### src/rtl/xy_mod_counter_fsm.sv
// Modulo-MODULUS up/down counter with IDLE/UP/DOWN/HOLD mode FSM and registered terminal-count flag.
// Optional XY_FSM_WRAP_STAT_EN adds an 8-bit saturating WRAPS count of terminal-count events.
module xy_mod_counter_fsm #(
    parameter int WIDTH    = 4,
    parameter int MODULUS  = 10,
    parameter int SATURATE = 0
) (
    input  logic             CLK,
    input  logic             RST,
    input  logic             X,
    input  logic             Y,
    input  logic             LOAD,
    input  logic [WIDTH-1:0] D,
    output logic [WIDTH-1:0] Q,
    output logic             A,
    output logic [1:0]       STATE
`ifdef XY_FSM_WRAP_STAT_EN
    ,
    output logic [7:0]       WRAPS
`endif
);

    localparam logic [1:0] ST_IDLE = 2'b00;
    localparam logic [1:0] ST_UP   = 2'b01;
    localparam logic [1:0] ST_DOWN = 2'b10;
    localparam logic [1:0] ST_HOLD = 2'b11;

    // One extra bit keeps MODULUS == 2**WIDTH representable in compares.
    localparam logic [WIDTH:0]   MAX_EXT = (WIDTH+1)'(MODULUS - 1);
    localparam logic [WIDTH-1:0] MAX_Q   = MAX_EXT[WIDTH-1:0];

    generate
        if (MODULUS < 2 || MODULUS > (2 ** WIDTH)) begin : g_bad_modulus
            $error("xy_mod_counter_fsm: MODULUS must satisfy 2 <= MODULUS <= 2**WIDTH");
        end
    endgenerate

    logic [WIDTH:0]   q_ext, d_ext;
    logic [WIDTH-1:0] q_nxt;
    logic             a_nxt;
    logic [1:0]       st_nxt;

    assign q_ext = {1'b0, Q};
    assign d_ext = {1'b0, D};

    always_comb begin
        q_nxt  = Q;
        a_nxt  = 1'b0;
        st_nxt = STATE;
        if (LOAD) begin
            q_nxt  = (d_ext > MAX_EXT) ? MAX_Q : D;
            st_nxt = ST_IDLE;
        end else if (X && !Y) begin
            st_nxt = ST_UP;
            if (q_ext == MAX_EXT) begin
                a_nxt = 1'b1;
                q_nxt = (SATURATE != 0) ? MAX_Q : '0;
            end else begin
                q_nxt = Q + WIDTH'(1);
            end
        end else if (X && Y) begin
            st_nxt = ST_DOWN;
            if (q_ext == '0) begin
                a_nxt = 1'b1;
                q_nxt = (SATURATE != 0) ? '0 : MAX_Q;
            end else begin
                q_nxt = Q - WIDTH'(1);
            end
        end else begin
            st_nxt = (STATE == ST_IDLE) ? ST_IDLE : ST_HOLD;
        end
    end

    always_ff @(posedge CLK or posedge RST) begin
        if (RST) begin
            Q     <= '0;
            A     <= 1'b0;
            STATE <= ST_IDLE;
        end else begin
            Q     <= q_nxt;
            A     <= a_nxt;
            STATE <= st_nxt;
        end
    end

`ifdef XY_FSM_WRAP_STAT_EN
    always_ff @(posedge CLK or posedge RST) begin
        if (RST) begin
            WRAPS <= '0;
        end else if (LOAD) begin
            WRAPS <= '0;
        end else if (a_nxt && WRAPS != 8'hFF) begin
            WRAPS <= WRAPS + 8'd1;
        end
    end
`endif

endmodule

### config.mk
export PLATFORM = ihp-sg13g2
export DESIGN_NAME = xy_mod_counter_fsm
export DESIGN_NICKNAME = d
export VERILOG_FILES = /design/src/rtl/xy_mod_counter_fsm.sv
export SDC_FILE = /design/constraint.sdc
export NUM_CORES = 1
export LEC_CHECK = 0
export ABC_CLOCK_PERIOD_IN_PS = 900
export BUFFER_PORTS_ARGS = -buffer_cell sg13g2_buf_1
export CAP_MARGIN = 20
export CORE_AREA = 20 20 83 86
export DETAILED_ROUTE_END_ITERATION = 10
export DIE_AREA = 0 0 103 106
export GPL_ROUTABILITY_DRIVEN = 0
export GPL_TIMING_DRIVEN = 1
export PLACE_DENSITY_LB_ADDON = 0.25
export REMOVE_ABC_BUFFERS = 1
export SLEW_MARGIN = 5
export SYNTH_ARGS = -nofsm -noshare
export SYNTH_HDL_FRONTEND = slang
export SYNTH_SLANG_ARGS = --single-unit
### constraint.sdc
create_clock -name CLK -period 0.9 [get_ports CLK]
set_input_delay 0.09 -clock CLK [delete_from_list [all_inputs] [get_ports CLK]]
set_output_delay 0.09 -clock CLK [all_outputs]
set_load 0.01 [all_outputs]
==> results of run 1 <==
==> sequential cells by signal, summed over array words and instances, names as in the netlist <==
| register | cells |
|---|---|
| Q | 4 |
| STATE | 2 |
| A | 1 |
==> worst max-delay path by stage <==
| stage | end | start | slack (ns) |
|---|---|---|---|
| floorplan | Q[2] | Q[0] | 0.08 |
| global placement | Q[1] | X | 0.06 |
| finish | Q[2] | Q[1] | 0.07 |
| CTS | Q[3] | Q[0] | 0.05 |
| global route | Q[2] | Q[2] | 0.006 |
| detailed placement | Q[1] | X | 0.07 |
==> layout by cell type (no fill, tap or decap), drive strengths merged, types with 3 or more instances in the layout <==
cell type,n
nand2,3
inv,7
xnor2,3
nor2b,4
dfrbpq,7
nor3,3
nor4,6
buf,29
nand2b,4
o21ai,9
==> final cells by class <==
cell class                      count  area, um^2
Timing Repair Buffer               26       188.7
Inverter                            6       32.66
Sequential cell                     7       346.6
Multi-Input combinational cell     45       464.5
Fill cell                         271        2709
Clock inverter                      1       5.443
Clock buffer                        3       27.22
==> routing by layer <==
layer   GRT usage [%]  vias to the layer above
Metal1              -                      274
Metal4              0                        0
Metal5              0                        -
Metal3          4.707                        6
Metal2          6.483                      223
==> logic make-up (layout without fill, tap and decap cells) <==
kind of cell	after synthesis	count (layout)
xor gates and xnor gates	3	3
and+or+nand+nor	26	26
buffers and inverters	11	36
AOI/OAI and AO/OA	16	16
DFF	7	7
==> critical path, stage by stage (launching register included) <==
cell and delay, ns:
sg13g2_dfrbpq_1 0.27, sg13g2_and2_1 0.13, sg13g2_o21ai_1 0.06, sg13g2_a221oi_1 0.16
sg13g2_a22oi_1 0.08
==> power breakdown <==
group / internal [mW] / total, mW / switching, mW
Clock: 0.0693 / 0.148 / 0.0788
Sequential: 0.456 / 0.485 / 0.0290
Combinational: 0.0815 / 0.176 / 0.0944
Total: 0.607 / 0.810 / 0.202
==> what timing repair did <==
action,CTS,global route
setup endpoints to repair,0,3
gates resized for setup,0,3
endpoints found under the hold margin,0,0
==> impl_metrics.prom, run 1 <==
# TYPE chip_impl_metric gauge
chip_impl_metric{name="dieArea",unit="um^2"} 10920
chip_impl_metric{name="layout.core_utilization",unit="%"} 28.22
chip_impl_metric{name="cts.path.max_buffers",unit=""} 2
chip_impl_metric{name="insertion_delay",unit="ns"} 0.16
chip_impl_metric{name="first_pass_iters",unit=""} 4
chip_impl_metric{name="worst_slew_margin_rel",unit="%"} 91.82
chip_impl_metric{name="power_density",unit="nW/um^2"} 760.1
chip_impl_info{name="worst_setup_path_end_kind",value="flip-flop"} 1
chip_impl_metric{name="coreArea",unit="um^2"} 3774
chip_impl_metric{name="place.detailed.hpwl",unit="um"} 1570
chip_impl_metric{name="synth_mux_area_share",unit="%"} 0
chip_impl_metric{name="drive_above_1_share",unit="%"} 9.091
chip_impl_info{name="startpoint_type",value="flip-flop"} 1
chip_impl_metric{name="drv_slew",unit=""} 0
chip_impl_metric{name="placed_cell_area",unit="um^2"} 1018
chip_impl_info{name="ctsRootBufferMaster",value="sg13g2_buf_2"} 1
chip_impl_metric{name="synth-seq-cells",unit=""} 7
chip_impl_metric{name="ir_worst_vdd",unit="V"} 0.006447
chip_impl_info{name="most_used_flip_flop_cell_after_synthesis",value="sg13g2_dfrbpq_1"} 1
chip_impl_metric{name="num_rows",unit=""} 16
chip_impl_info{name="synth_most_common_cell",value="sg13g2_o21ai_1"} 1
chip_impl_metric{name="antenna_found_initial",unit=""} 0
chip_impl_metric{name="dpl_worst_slack",unit="ns"} 0.06733
chip_impl_metric{name="hold_viol",unit=""} 0
chip_impl_metric{name="required",unit="ns"} 0.92
chip_impl_metric{name="postLayoutCellArea",unit="um^2"} 1065
chip_impl_metric{name="final.hold.worst_slack",unit="ns"} 0.1366
chip_impl_metric{name="non_filler_instances",unit=""} 88
chip_impl_metric{name="postRouteWirelength",unit="um"} 2005
chip_impl_metric{name="syn_inst",unit=""} 63
chip_impl_info{name="reg2reg_to",value="Q[2]"} 1
chip_impl_metric{name="die_w",unit="um"} 103
chip_impl_metric{name="synth.yosys.warnings",unit=""} 1
chip_impl_info{name="synthDominantAreaCellType",value="sg13g2_dfrbpq_1"} 1
chip_impl_metric{name="htreeDepth",unit=""} 1
chip_impl_metric{name="numPortBuffers",unit=""} 15
chip_impl_metric{name="synthesis.area_per_instance",unit="um^2"} 15.03
chip_impl_metric{name="final.setup.worst_slack",unit="ns"} 0.07242
chip_impl_info{name="tritoncts",value="done"} 1
chip_impl_metric{name="min_period_over_period",unit="%"} 91.95
chip_impl_metric{name="clkSinkCount",unit=""} 7
chip_impl_metric{name="netlist_cell_types",unit=""} 19
chip_impl_metric{name="first_global_vias",unit=""} 507
chip_impl_metric{name="wl_metal3",unit="um"} 945
chip_impl_metric{name="die_outline_height",unit="um"} 106
chip_impl_metric{name="vias",unit=""} 503
chip_impl_info{name="grt_setup_unrepaired",value="false"} 1
chip_impl_metric{name="synthDominantCellAreaShare",unit="%"} 36.21
chip_impl_metric{name="sum_of_negative_setup_slack",unit="ns"} 0
chip_impl_metric{name="synth_compound_area_share",unit="%"} 17.23
chip_impl_metric{name="track_usage",unit="%"} 2.736
chip_impl_metric{name="postCtsSetupRepairBufs",unit=""} 0
chip_impl_metric{name="min_delay_path_depth",unit=""} 3
chip_impl_metric{name="worstPathArrival",unit="ns"} 0.85
chip_impl_metric{name="viasPerCell",unit=""} 5.716
chip_impl_metric{name="grt_remaining_overflow",unit=""} 0
chip_impl_metric{name="worst_slew_pin_slew",unit="ns"} 0.2050
chip_impl_metric{name="finalWorstPathRequiredPeriod",unit="ns"} 0.8276
chip_impl_info{name="run_status",value="finished clean"} 1
chip_impl_metric{name="yosysSeqAreaShare",unit="%"} 36.21
chip_impl_metric{name="number_of_max_fanout_violations_in_the_final_report",unit=""} 0
chip_impl_metric{name="drc_errors",unit=""} 0
chip_impl_metric{name="ioPinCount",unit=""} 16
chip_impl_metric{name="cts_hold_buf",unit=""} 0
chip_impl_metric{name="final-setup-viol-count",unit=""} 0
chip_impl_info{name="worstReg2RegStart",value="Q[1]"} 1
chip_impl_metric{name="dp_cells",unit=""} 84
chip_impl_info{name="netlist_top_cells_count",value="9 x sg13g2_o21ai_1, 7 x sg13g2_dfrbpq_1, 6 x sg13g2_inv_1, 6 x sg13g2_nor4_1, 5 x sg13g2_buf_8"} 1
chip_impl_metric{name="fin_nets",unit=""} 98
chip_impl_metric{name="synthesis.area",unit="um^2"} 947.1
chip_impl_metric{name="drv_cap",unit=""} 0
chip_impl_info{name="topRoutingLayerUsed",value="Metal4"} 1
chip_impl_metric{name="post_synthesis_share_of_cell_area_spent_on_xor_and_xnor_gates",unit="%"} 4.598
chip_impl_info{name="synth_comb_area_leader",value="simple AND/OR/NAND/NOR gates"} 1
chip_impl_metric{name="synthSimpleGateAreaFrac",unit="%"} 26.06
chip_impl_metric{name="worst-path-max-fanout",unit=""} 8
chip_impl_metric{name="final_antenna_net_count",unit=""} 0
chip_impl_metric{name="setup_slack_reg_to_reg",unit="ns"} 0.07
chip_impl_info{name="worstHoldPathType",value="in2reg"} 1
chip_impl_info{name="synth_area_leaders",value="sg13g2_dfrbpq_1 36%, sg13g2_buf_8 12%, sg13g2_o21ai_1 8.6%"} 1
chip_impl_metric{name="pin_count_of_the_biggest_net_entering_global_routing",unit=""} 9
chip_impl_metric{name="tap-cell-count",unit=""} 0
chip_impl_metric{name="initial_utilization",unit="%"} 25.10
chip_impl_metric{name="antenna_cells",unit=""} 0
chip_impl_metric{name="numCtsBuffers",unit=""} 3
chip_impl_metric{name="r2r_cells",unit=""} 4
chip_impl_metric{name="maxClockFrequency",unit="GHz"} 1.208
chip_impl_info{name="timing.hold.worst.start",value="D[0]"} 1
chip_impl_metric{name="grt_first_pass_wirelength",unit="um"} 3182
chip_impl_metric{name="final.setup_skew",unit="ns"} 0.009383
chip_impl_metric{name="wl_metal4",unit="um"} 15
chip_impl_metric{name="dr.first_iter.drc_count",unit=""} 57
chip_impl_metric{name="syn2layout_area_growth",unit="%"} 12.45
chip_impl_metric{name="cts.reportedPaths.clkPinSlew",unit="ns"} 0.06
chip_impl_info{name="worst_hold_path.endpoint",value="Q[0]"} 1
chip_impl_metric{name="total_power",unit="uW"} 809.6
chip_impl_metric{name="per_cell_routed_wire_length",unit="um"} 22.78
chip_impl_info{name="critical_path_class",value="reg2reg"} 1
chip_impl_metric{name="metal2_length",unit="um"} 1044
chip_impl_metric{name="leakage_power_figure",unit="nW"} 171.1
No activity file was read; power rests on OpenSTA's default activity.
==> run 2: changes to the inputs <==
ABC_AREA = 1   (was not set)
==> run 2 against run 1 <==
Against the previous run:
- critical path type unchanged
- critical path depth up 4
- worst setup slack gained 0.021 ns
- core utilization down 0.19 points
- sequential share of layout area rose by 0.22 points
- sequential power barely moved
- combinational power grew 3%
- clock skew is 0.0056 ns lower
- largest power group unchanged
- non-clock buffer count down 8
==> impl_metrics.prom, run 2 <==
# TYPE chip_impl_metric gauge
chip_impl_info{name="run_status",value="finished clean"} 1
chip_impl_info{name="critical_path_class",value="reg2reg"} 1
chip_impl_metric{name="synth.yosys.warnings",unit=""} 1
chip_impl_metric{name="min_period_over_period",unit="%"} 89.67
chip_impl_metric{name="seq_area",unit="um^2"} 346.6
chip_impl_metric{name="synthesis.area",unit="um^2"} 890.9
chip_impl_metric{name="dp_cells",unit=""} 91
chip_impl_metric{name="wl_metal3",unit="um"} 981
chip_impl_metric{name="antenna_cells",unit=""} 0
chip_impl_metric{name="total_power",unit="uW"} 801.6
chip_impl_metric{name="die_outline_height",unit="um"} 106
chip_impl_metric{name="drv_slew",unit=""} 0
chip_impl_metric{name="initial_utilization",unit="%"} 23.61
chip_impl_metric{name="first_global_vias",unit=""} 509
chip_impl_info{name="tritoncts",value="done"} 1
chip_impl_metric{name="worst_slew_margin_rel",unit="%"} 92.53
chip_impl_info{name="regMostFlops",value="Q"} 1
chip_impl_metric{name="num_rows",unit=""} 16
chip_impl_metric{name="sum_of_negative_setup_slack",unit="ns"} 0
chip_impl_info{name="ctsRootBufferMaster",value="sg13g2_buf_2"} 1
chip_impl_metric{name="insertion_delay",unit="ns"} 0.15
chip_impl_metric{name="grt_remaining_overflow",unit=""} 0
chip_impl_metric{name="htreeDepth",unit=""} 1
chip_impl_metric{name="per_cell_routed_wire_length",unit="um"} 19.01
chip_impl_metric{name="syn_inst",unit=""} 73
chip_impl_metric{name="track_usage",unit="%"} 2.533
chip_impl_metric{name="synthDominantCellAreaShare",unit="%"} 38.49
chip_impl_info{name="netlist_top_cells_count",value="16 x sg13g2_nand2_1, 11 x sg13g2_nor2_1, 8 x sg13g2_inv_1"} 1
chip_impl_info{name="final_common_cell",value="sg13g2_buf_1"} 1
chip_impl_info{name="startpoint_type",value="flip-flop"} 1
chip_impl_metric{name="syn2layout_area_growth",unit="%"} 18.74
chip_impl_metric{name="cts.path.max_buffers",unit=""} 2
chip_impl_metric{name="numPortBuffers",unit=""} 15
chip_impl_metric{name="non_filler_instances",unit=""} 95
chip_impl_metric{name="final_antenna_net_count",unit=""} 0
chip_impl_metric{name="worst-path-max-fanout",unit=""} 7
chip_impl_metric{name="drive_above_1_share",unit="%"} 16.84
chip_impl_metric{name="metal2_length",unit="um"} 821
chip_impl_metric{name="drv_cap",unit=""} 0
chip_impl_metric{name="synthesis.area_per_instance",unit="um^2"} 12.20
chip_impl_metric{name="dr.first_iter.drc_count",unit=""} 30
chip_impl_metric{name="numCtsBuffers",unit=""} 3
chip_impl_info{name="synthDominantAreaCellType",value="sg13g2_dfrbpq_1"} 1
chip_impl_metric{name="ioPinCount",unit=""} 16
chip_impl_metric{name="yosysSeqAreaShare",unit="%"} 38.49
chip_impl_metric{name="hold_viol",unit=""} 0
chip_impl_info{name="worstHoldPathType",value="in2reg"} 1
chip_impl_metric{name="number_of_max_fanout_violations_in_the_final_report",unit=""} 0
chip_impl_metric{name="synth-seq-cells",unit=""} 7
chip_impl_metric{name="first_pass_iters",unit=""} 4
chip_impl_info{name="commonest_cells_after_routing_fill_and_taps_aside",value="18 x sg13g2_buf_1, 16 x sg13g2_nand2_1, 11 x sg13g2_nor2_1"} 1
chip_impl_metric{name="finalWorstPathRequiredPeriod",unit="ns"} 0.8070
chip_impl_metric{name="pin_count_of_the_biggest_net_entering_global_routing",unit=""} 8
chip_impl_metric{name="netlist_cell_types",unit=""} 15
chip_impl_metric{name="fin_nets",unit=""} 105
chip_impl_info{name="most_used_flip_flop_cell_after_synthesis",value="sg13g2_dfrbpq_1"} 1
chip_impl_metric{name="cts.reportedPaths.clkPinSlew",unit="ns"} 0.04
chip_impl_metric{name="die_w",unit="um"} 103
chip_impl_metric{name="place.detailed.hpwl",unit="um"} 1548
chip_impl_metric{name="viasPerCell",unit=""} 4.979
chip_impl_metric{name="worst_slew_pin_slew",unit="ns"} 0.1874
chip_impl_metric{name="final-setup-viol-count",unit=""} 0
chip_impl_metric{name="final.setup.worst_slack",unit="ns"} 0.09299
chip_impl_metric{name="clkSinkCount",unit=""} 7
chip_impl_info{name="synth_most_common_cell",value="sg13g2_nand2_1"} 1
chip_impl_metric{name="grt_first_pass_wirelength",unit="um"} 2923
chip_impl_metric{name="coreArea",unit="um^2"} 3774
chip_impl_metric{name="tap-cell-count",unit=""} 0
chip_impl_metric{name="dpl_worst_slack",unit="ns"} 0.08975
chip_impl_metric{name="multi_input_area",unit="um^2"} 482.6
chip_impl_metric{name="worstPathArrival",unit="ns"} 0.84
chip_impl_metric{name="layout.core_utilization",unit="%"} 28.03
chip_impl_metric{name="wl_metal4",unit="um"} 4
chip_impl_info{name="grt_setup_unrepaired",value="false"} 1
chip_impl_metric{name="ir_worst_vdd",unit="V"} 0.004390
chip_impl_info{name="top_regs",value="Q x4, STATE x2, A x1"} 1
chip_impl_metric{name="antenna_found_initial",unit=""} 0
chip_impl_metric{name="leakage_power_figure",unit="nW"} 167.9
chip_impl_metric{name="power_density",unit="nW/um^2"} 757.8
chip_impl_metric{name="number_of_flip_flops_under_the_largest_register_name",unit=""} 4
chip_impl_metric{name="cts_hold_buf",unit=""} 0
chip_impl_info{name="synth_area_leaders",value="sg13g2_dfrbpq_1 38%, sg13g2_nand2_1 13%, sg13g2_nor2_1 9.0%"} 1
chip_impl_metric{name="final.setup_skew",unit="ns"} 0.003800
chip_impl_metric{name="maxClockFrequency",unit="GHz"} 1.239
chip_impl_metric{name="dieArea",unit="um^2"} 10920
chip_impl_metric{name="vias",unit=""} 473
chip_impl_metric{name="fill_cells",unit=""} 284
chip_impl_info{name="worst_setup_path_end_kind",value="flip-flop"} 1
chip_impl_metric{name="postRouteWirelength",unit="um"} 1806
chip_impl_metric{name="required",unit="ns"} 0.93
chip_impl_metric{name="drc_errors",unit=""} 0
run 2: logic make-up (layout without fill, tap and decap cells):
logic type,Yosys count,after routing,synth area share (%)
and+or+nand+nor,45,45,41.75
AOI/OAI and AO/OA,8,8,8.758
muxes,1,1,2.037
DFF,7,7,38.49
xor gates and xnor gates,1,1,1.629
buffers and inverters,11,33,7.332
run 2: layer usage:
metal	up-vias	share of wire, %	GRT usage [%]
Metal4	0	0.22	0
Metal1	277	-	-
Metal5	-	0	0
Metal3	2	54	4.970
Metal2	194	45	5.149
run 2: path summary, 6_finish.rpt:
kind / startpoint / endpoint / slack [ns] / cells past startpoint
max: Q[2] / Q[1] / 0.09 / 8
min: Y / STATE[0] / 0.20 / 4
max reg2reg: Q[2] / Q[1] / 0.09 / 8
min reg2reg: STATE[0] / STATE[0] / 0.37 / 2
max in group asynchronous: RST / STATE[0] / 0.59 / 2
min in group asynchronous: RST / Q[1] / 0.28 / 2
run 2: worst max-delay path: stages (launching register included):
cell,delay [ns]
sg13g2_dfrbpq_1,0.20
sg13g2_inv_2,0.07
sg13g2_nand2_1,0.09
sg13g2_nor2_2,0.09
sg13g2_nor2_2,0.05
sg13g2_inv_1,0.03
sg13g2_nand2_1,0.06
sg13g2_nand2_2,0.05
sg13g2_a21oi_2,0.05
run 2: where the power goes:
group          internal [mW]  switching [mW]  total [mW]
Clock                 0.0689          0.0658       0.135
Sequential             0.460          0.0254       0.486
Combinational         0.0725           0.109       0.181
run 2: timing repair:
item | CTS | global route
setup buffers | 0 | 0
endpoints found under the setup margin | 0 | 1
resized for setup | 0 | 2
run 2: cell type report:
type / count / share of cell area (%)
clock buffer: 3 / 2.573
clock inverter: 1 / 0.5146
sequential: 7 / 32.76
inverter: 11 / 6.175
multi-input combinational: 55 / 45.63
timing repair buffer: 18 / 12.35
run 2: stage by stage:
stage | hold slack, ns | area (um^2)
5_1_grt | 0.1878 | 1058
3_3_place_gp | 0.3270 | 1022
6_report | 0.1952 | 1058
2_1_floorplan | 0.1459 | 890.9
4_1_cts | 0.1831 | 1054
3_5_place_dp | 0.3249 | 1022
==> run 3: changes to the inputs <==
--- a/config.mk
+++ b/config.mk
@@ -10,7 +10,7 @@
 export BUFFER_PORTS_ARGS = -buffer_cell sg13g2_buf_1
 export CAP_MARGIN = 20
-export CORE_AREA = 20 20 83 86
+export CORE_AREA = 18 18 81 84
 export DETAILED_ROUTE_END_ITERATION = 10
-export DIE_AREA = 0 0 103 106
+export DIE_AREA = 0 0 99 102
 export GPL_ROUTABILITY_DRIVEN = 0
 export GPL_TIMING_DRIVEN = 1
==> constraint.sdc (replaced) <==
create_clock -name CLK -period 0.9 [get_ports CLK]
set_input_delay 0.18 -clock CLK [delete_from_list [all_inputs] [get_ports CLK]]
set_output_delay 0.18 -clock CLK [all_outputs]
set_load 0.01 [all_outputs]
==> run 3 against run 2 <==
Against the previous run:
- via count grew 3.4%
- critical path depth down 1
- sequential share of layout area shrank 0.55 points
- routed wire length grew 2.3%
- first-iteration DRC count decreased by 13%
- highest routed layer unchanged
==> impl_metrics.prom, run 3 (same netlist as run 2, synthesis figures left out) <==
# TYPE chip_impl_metric gauge
chip_impl_info{name="run_status",value="finished clean"} 1
chip_impl_metric{name="critical_path.max_stage_delay",unit="ns"} 0.23
chip_impl_metric{name="numCtsBuffers",unit=""} 3
chip_impl_metric{name="antenna_cells",unit=""} 0
chip_impl_metric{name="drv_cap",unit=""} 0
chip_impl_metric{name="dp_cells",unit=""} 92
chip_impl_metric{name="viasPerCell",unit=""} 5.041
chip_impl_metric{name="drc_errors",unit=""} 0
chip_impl_metric{name="min_period_over_period",unit="%"} 92.85
chip_impl_metric{name="postRouteWirelength",unit="um"} 1847
chip_impl_metric{name="worst_slew_pin_slew",unit="ns"} 0.2087
chip_impl_info{name="setup.worst_path.start",value="Q[0]"} 1
chip_impl_metric{name="dr.first_iter.drc_count",unit=""} 26
chip_impl_info{name="final_common_cell",value="sg13g2_buf_1"} 1
chip_impl_metric{name="per_cell_routed_wire_length",unit="um"} 19.04
chip_impl_metric{name="worst-path-max-fanout",unit=""} 7
chip_impl_metric{name="pin_count_of_the_biggest_net_entering_global_routing",unit=""} 8
chip_impl_info{name="timing.hold.worst.start",value="D[1]"} 1
chip_impl_metric{name="grt_first_pass_wirelength",unit="um"} 3124
chip_impl_info{name="critical_path_class",value="reg2reg"} 1
chip_impl_metric{name="initial_utilization",unit="%"} 22.22
chip_impl_metric{name="first_pass_iters",unit=""} 2
chip_impl_metric{name="first_global_vias",unit=""} 544
chip_impl_metric{name="maxClockFrequency",unit="GHz"} 1.197
chip_impl_metric{name="place.detailed.hpwl",unit="um"} 1523
chip_impl_info{name="worst_path_max_delay_cell",value="sg13g2_dfrbpq_2"} 1
chip_impl_metric{name="worst_slew_margin_rel",unit="%"} 91.68
chip_impl_metric{name="final.setup.worst_slack",unit="ns"} 0.06432
chip_impl_metric{name="finalWorstPathRequiredPeriod",unit="ns"} 0.8357
chip_impl_metric{name="vias",unit=""} 489
chip_impl_metric{name="fill_cells",unit=""} 293
chip_impl_metric{name="htreeDepth",unit=""} 1
chip_impl_metric{name="die_outline_height",unit="um"} 102
chip_impl_metric{name="fin_nets",unit=""} 107
chip_impl_info{name="top_regs",value="Q x4, STATE x2, A x1"} 1
chip_impl_metric{name="drv_slew",unit=""} 0
chip_impl_metric{name="coreArea",unit="um^2"} 4010
chip_impl_metric{name="sum_of_negative_setup_slack",unit="ns"} 0
chip_impl_metric{name="ir_worst_vdd",unit="V"} 0.005733
chip_impl_info{name="critical_path.most_common_cell",value="sg13g2_nand2_1"} 1
chip_impl_metric{name="worstPathArrival",unit="ns"} 0.87
chip_impl_metric{name="grt_remaining_overflow",unit=""} 0
chip_impl_metric{name="final-setup-viol-count",unit=""} 0
chip_impl_metric{name="track_usage",unit="%"} 2.826
chip_impl_info{name="cell_chain_of_the_critical_path",value="nor2_2 -> nand3_1 -> nand2_1 -> nand2_1 -> nand2_1 -> nor2b_1 -> nor2b_1"} 1
chip_impl_metric{name="non_filler_instances",unit=""} 97
chip_impl_metric{name="final_antenna_net_count",unit=""} 0
chip_impl_info{name="worst_setup_path_end_kind",value="flip-flop"} 1
chip_impl_metric{name="leakage_power_figure",unit="nW"} 184.4
chip_impl_info{name="grt_setup_unrepaired",value="true"} 1
chip_impl_metric{name="tap-cell-count",unit=""} 0
chip_impl_metric{name="insertion_delay",unit="ns"} 0.15
chip_impl_metric{name="postLayoutCellArea",unit="um^2"} 1076
chip_impl_metric{name="hold_viol",unit=""} 0
chip_impl_metric{name="dieArea",unit="um^2"} 10100
chip_impl_metric{name="antenna_found_initial",unit=""} 0
chip_impl_metric{name="total_power",unit="uW"} 817.3
chip_impl_metric{name="numPortBuffers",unit=""} 15
chip_impl_info{name="startpoint_type",value="flip-flop"} 1
chip_impl_metric{name="ioPinCount",unit=""} 16
chip_impl_info{name="worstHoldPathType",value="in2reg"} 1
chip_impl_info{name="regMostFlops",value="Q"} 1
chip_impl_info{name="ctsRootBufferMaster",value="sg13g2_buf_2"} 1
chip_impl_metric{name="cts.reportedPaths.clkPinSlew",unit="ns"} 0.05
chip_impl_info{name="tritoncts",value="done"} 1
chip_impl_metric{name="final.setup_skew",unit="ns"} 0.005899
chip_impl_metric{name="clkSinkCount",unit=""} 7
chip_impl_metric{name="cts.path.max_buffers",unit=""} 2
chip_impl_info{name="worstReg2RegStart",value="Q[0]"} 1
chip_impl_metric{name="required",unit="ns"} 0.94
chip_impl_metric{name="placed_cell_area",unit="um^2"} 1029
chip_impl_metric{name="dpl_worst_slack",unit="ns"} 0.04310
chip_impl_metric{name="number_of_max_fanout_violations_in_the_final_report",unit=""} 0
chip_impl_metric{name="die_w",unit="um"} 99
chip_impl_info{name="commonest_cells_after_routing_fill_and_taps_aside",value="20 x sg13g2_buf_1, 15 x sg13g2_nand2_1, 11 x sg13g2_nor2_1"} 1
chip_impl_metric{name="syn2layout_area_growth",unit="%"} 20.77
chip_impl_metric{name="number_of_flip_flops_under_the_largest_register_name",unit=""} 4
chip_impl_metric{name="drive_above_1_share",unit="%"} 17.53
chip_impl_metric{name="power_density",unit="nW/um^2"} 759.6
chip_impl_metric{name="num_rows",unit=""} 17
==> run 3: cell count changes in the layout (fill, tap and decap cells not counted), sizes merged <==
cell,change
buf,+2
==> run 3: stage by stage <==
stage,utilization (%),hold WS (ns)
final,26.83,0.2720
after CTS,26.47,0.2721
after floorplan,-,0.2359
after global placement,25.66,0.3554
after detailed placement,25.66,0.3630
after global routing,26.83,0.2937
==> run 3: timing repair <==
item,in CTS,in global routing
setup buffers,0,1
gates resized for setup,0,3
endpoints found under the setup margin,0,4
hold buffers,0,0
==> run 3: area by class of cell <==
class                           count  area (um^2)  share of cell area (%)
Clock buffer                        3        27.22                   2.530
Clock inverter                      1        5.443                  0.5059
Inverter                           11        65.32                   6.071
Multi-Input combinational cell     55        486.3                   45.19
Sequential cell                     7        346.6                   32.21
Timing Repair Buffer               20        145.2                   13.49
==> run 3: power breakdown <==
part | switching (mW) | internal [mW]
registers | 0.0286 | 0.460
clock network | 0.0700 | 0.0690
logic | 0.111 | 0.0781
==> run 3: routing by layer <==
layer	global-route usage, %	vias to the layer above	wire, um
Metal5	0	-	0
Metal4	0	0	5
Metal3	5.277	2	1014
Metal2	6.065	206	827
Metal1	-	281	-
==> run 3: critical path: cells and delay by family, from the launching register on <==
kind          cells  cell delay, ns
simple gates      7            0.49
flops             1            0.23
==> run 3: worst paths after layout <==
kind,end,slack (ns),depth (start not counted)
max,Q[3],0.06,7
min,Q[1],0.27,3
max reg2reg,Q[3],0.06,7
min reg2reg,STATE[1],0.37,2
max in group asynchronous,A,0.50,2
min in group asynchronous,Q[1],0.37,2
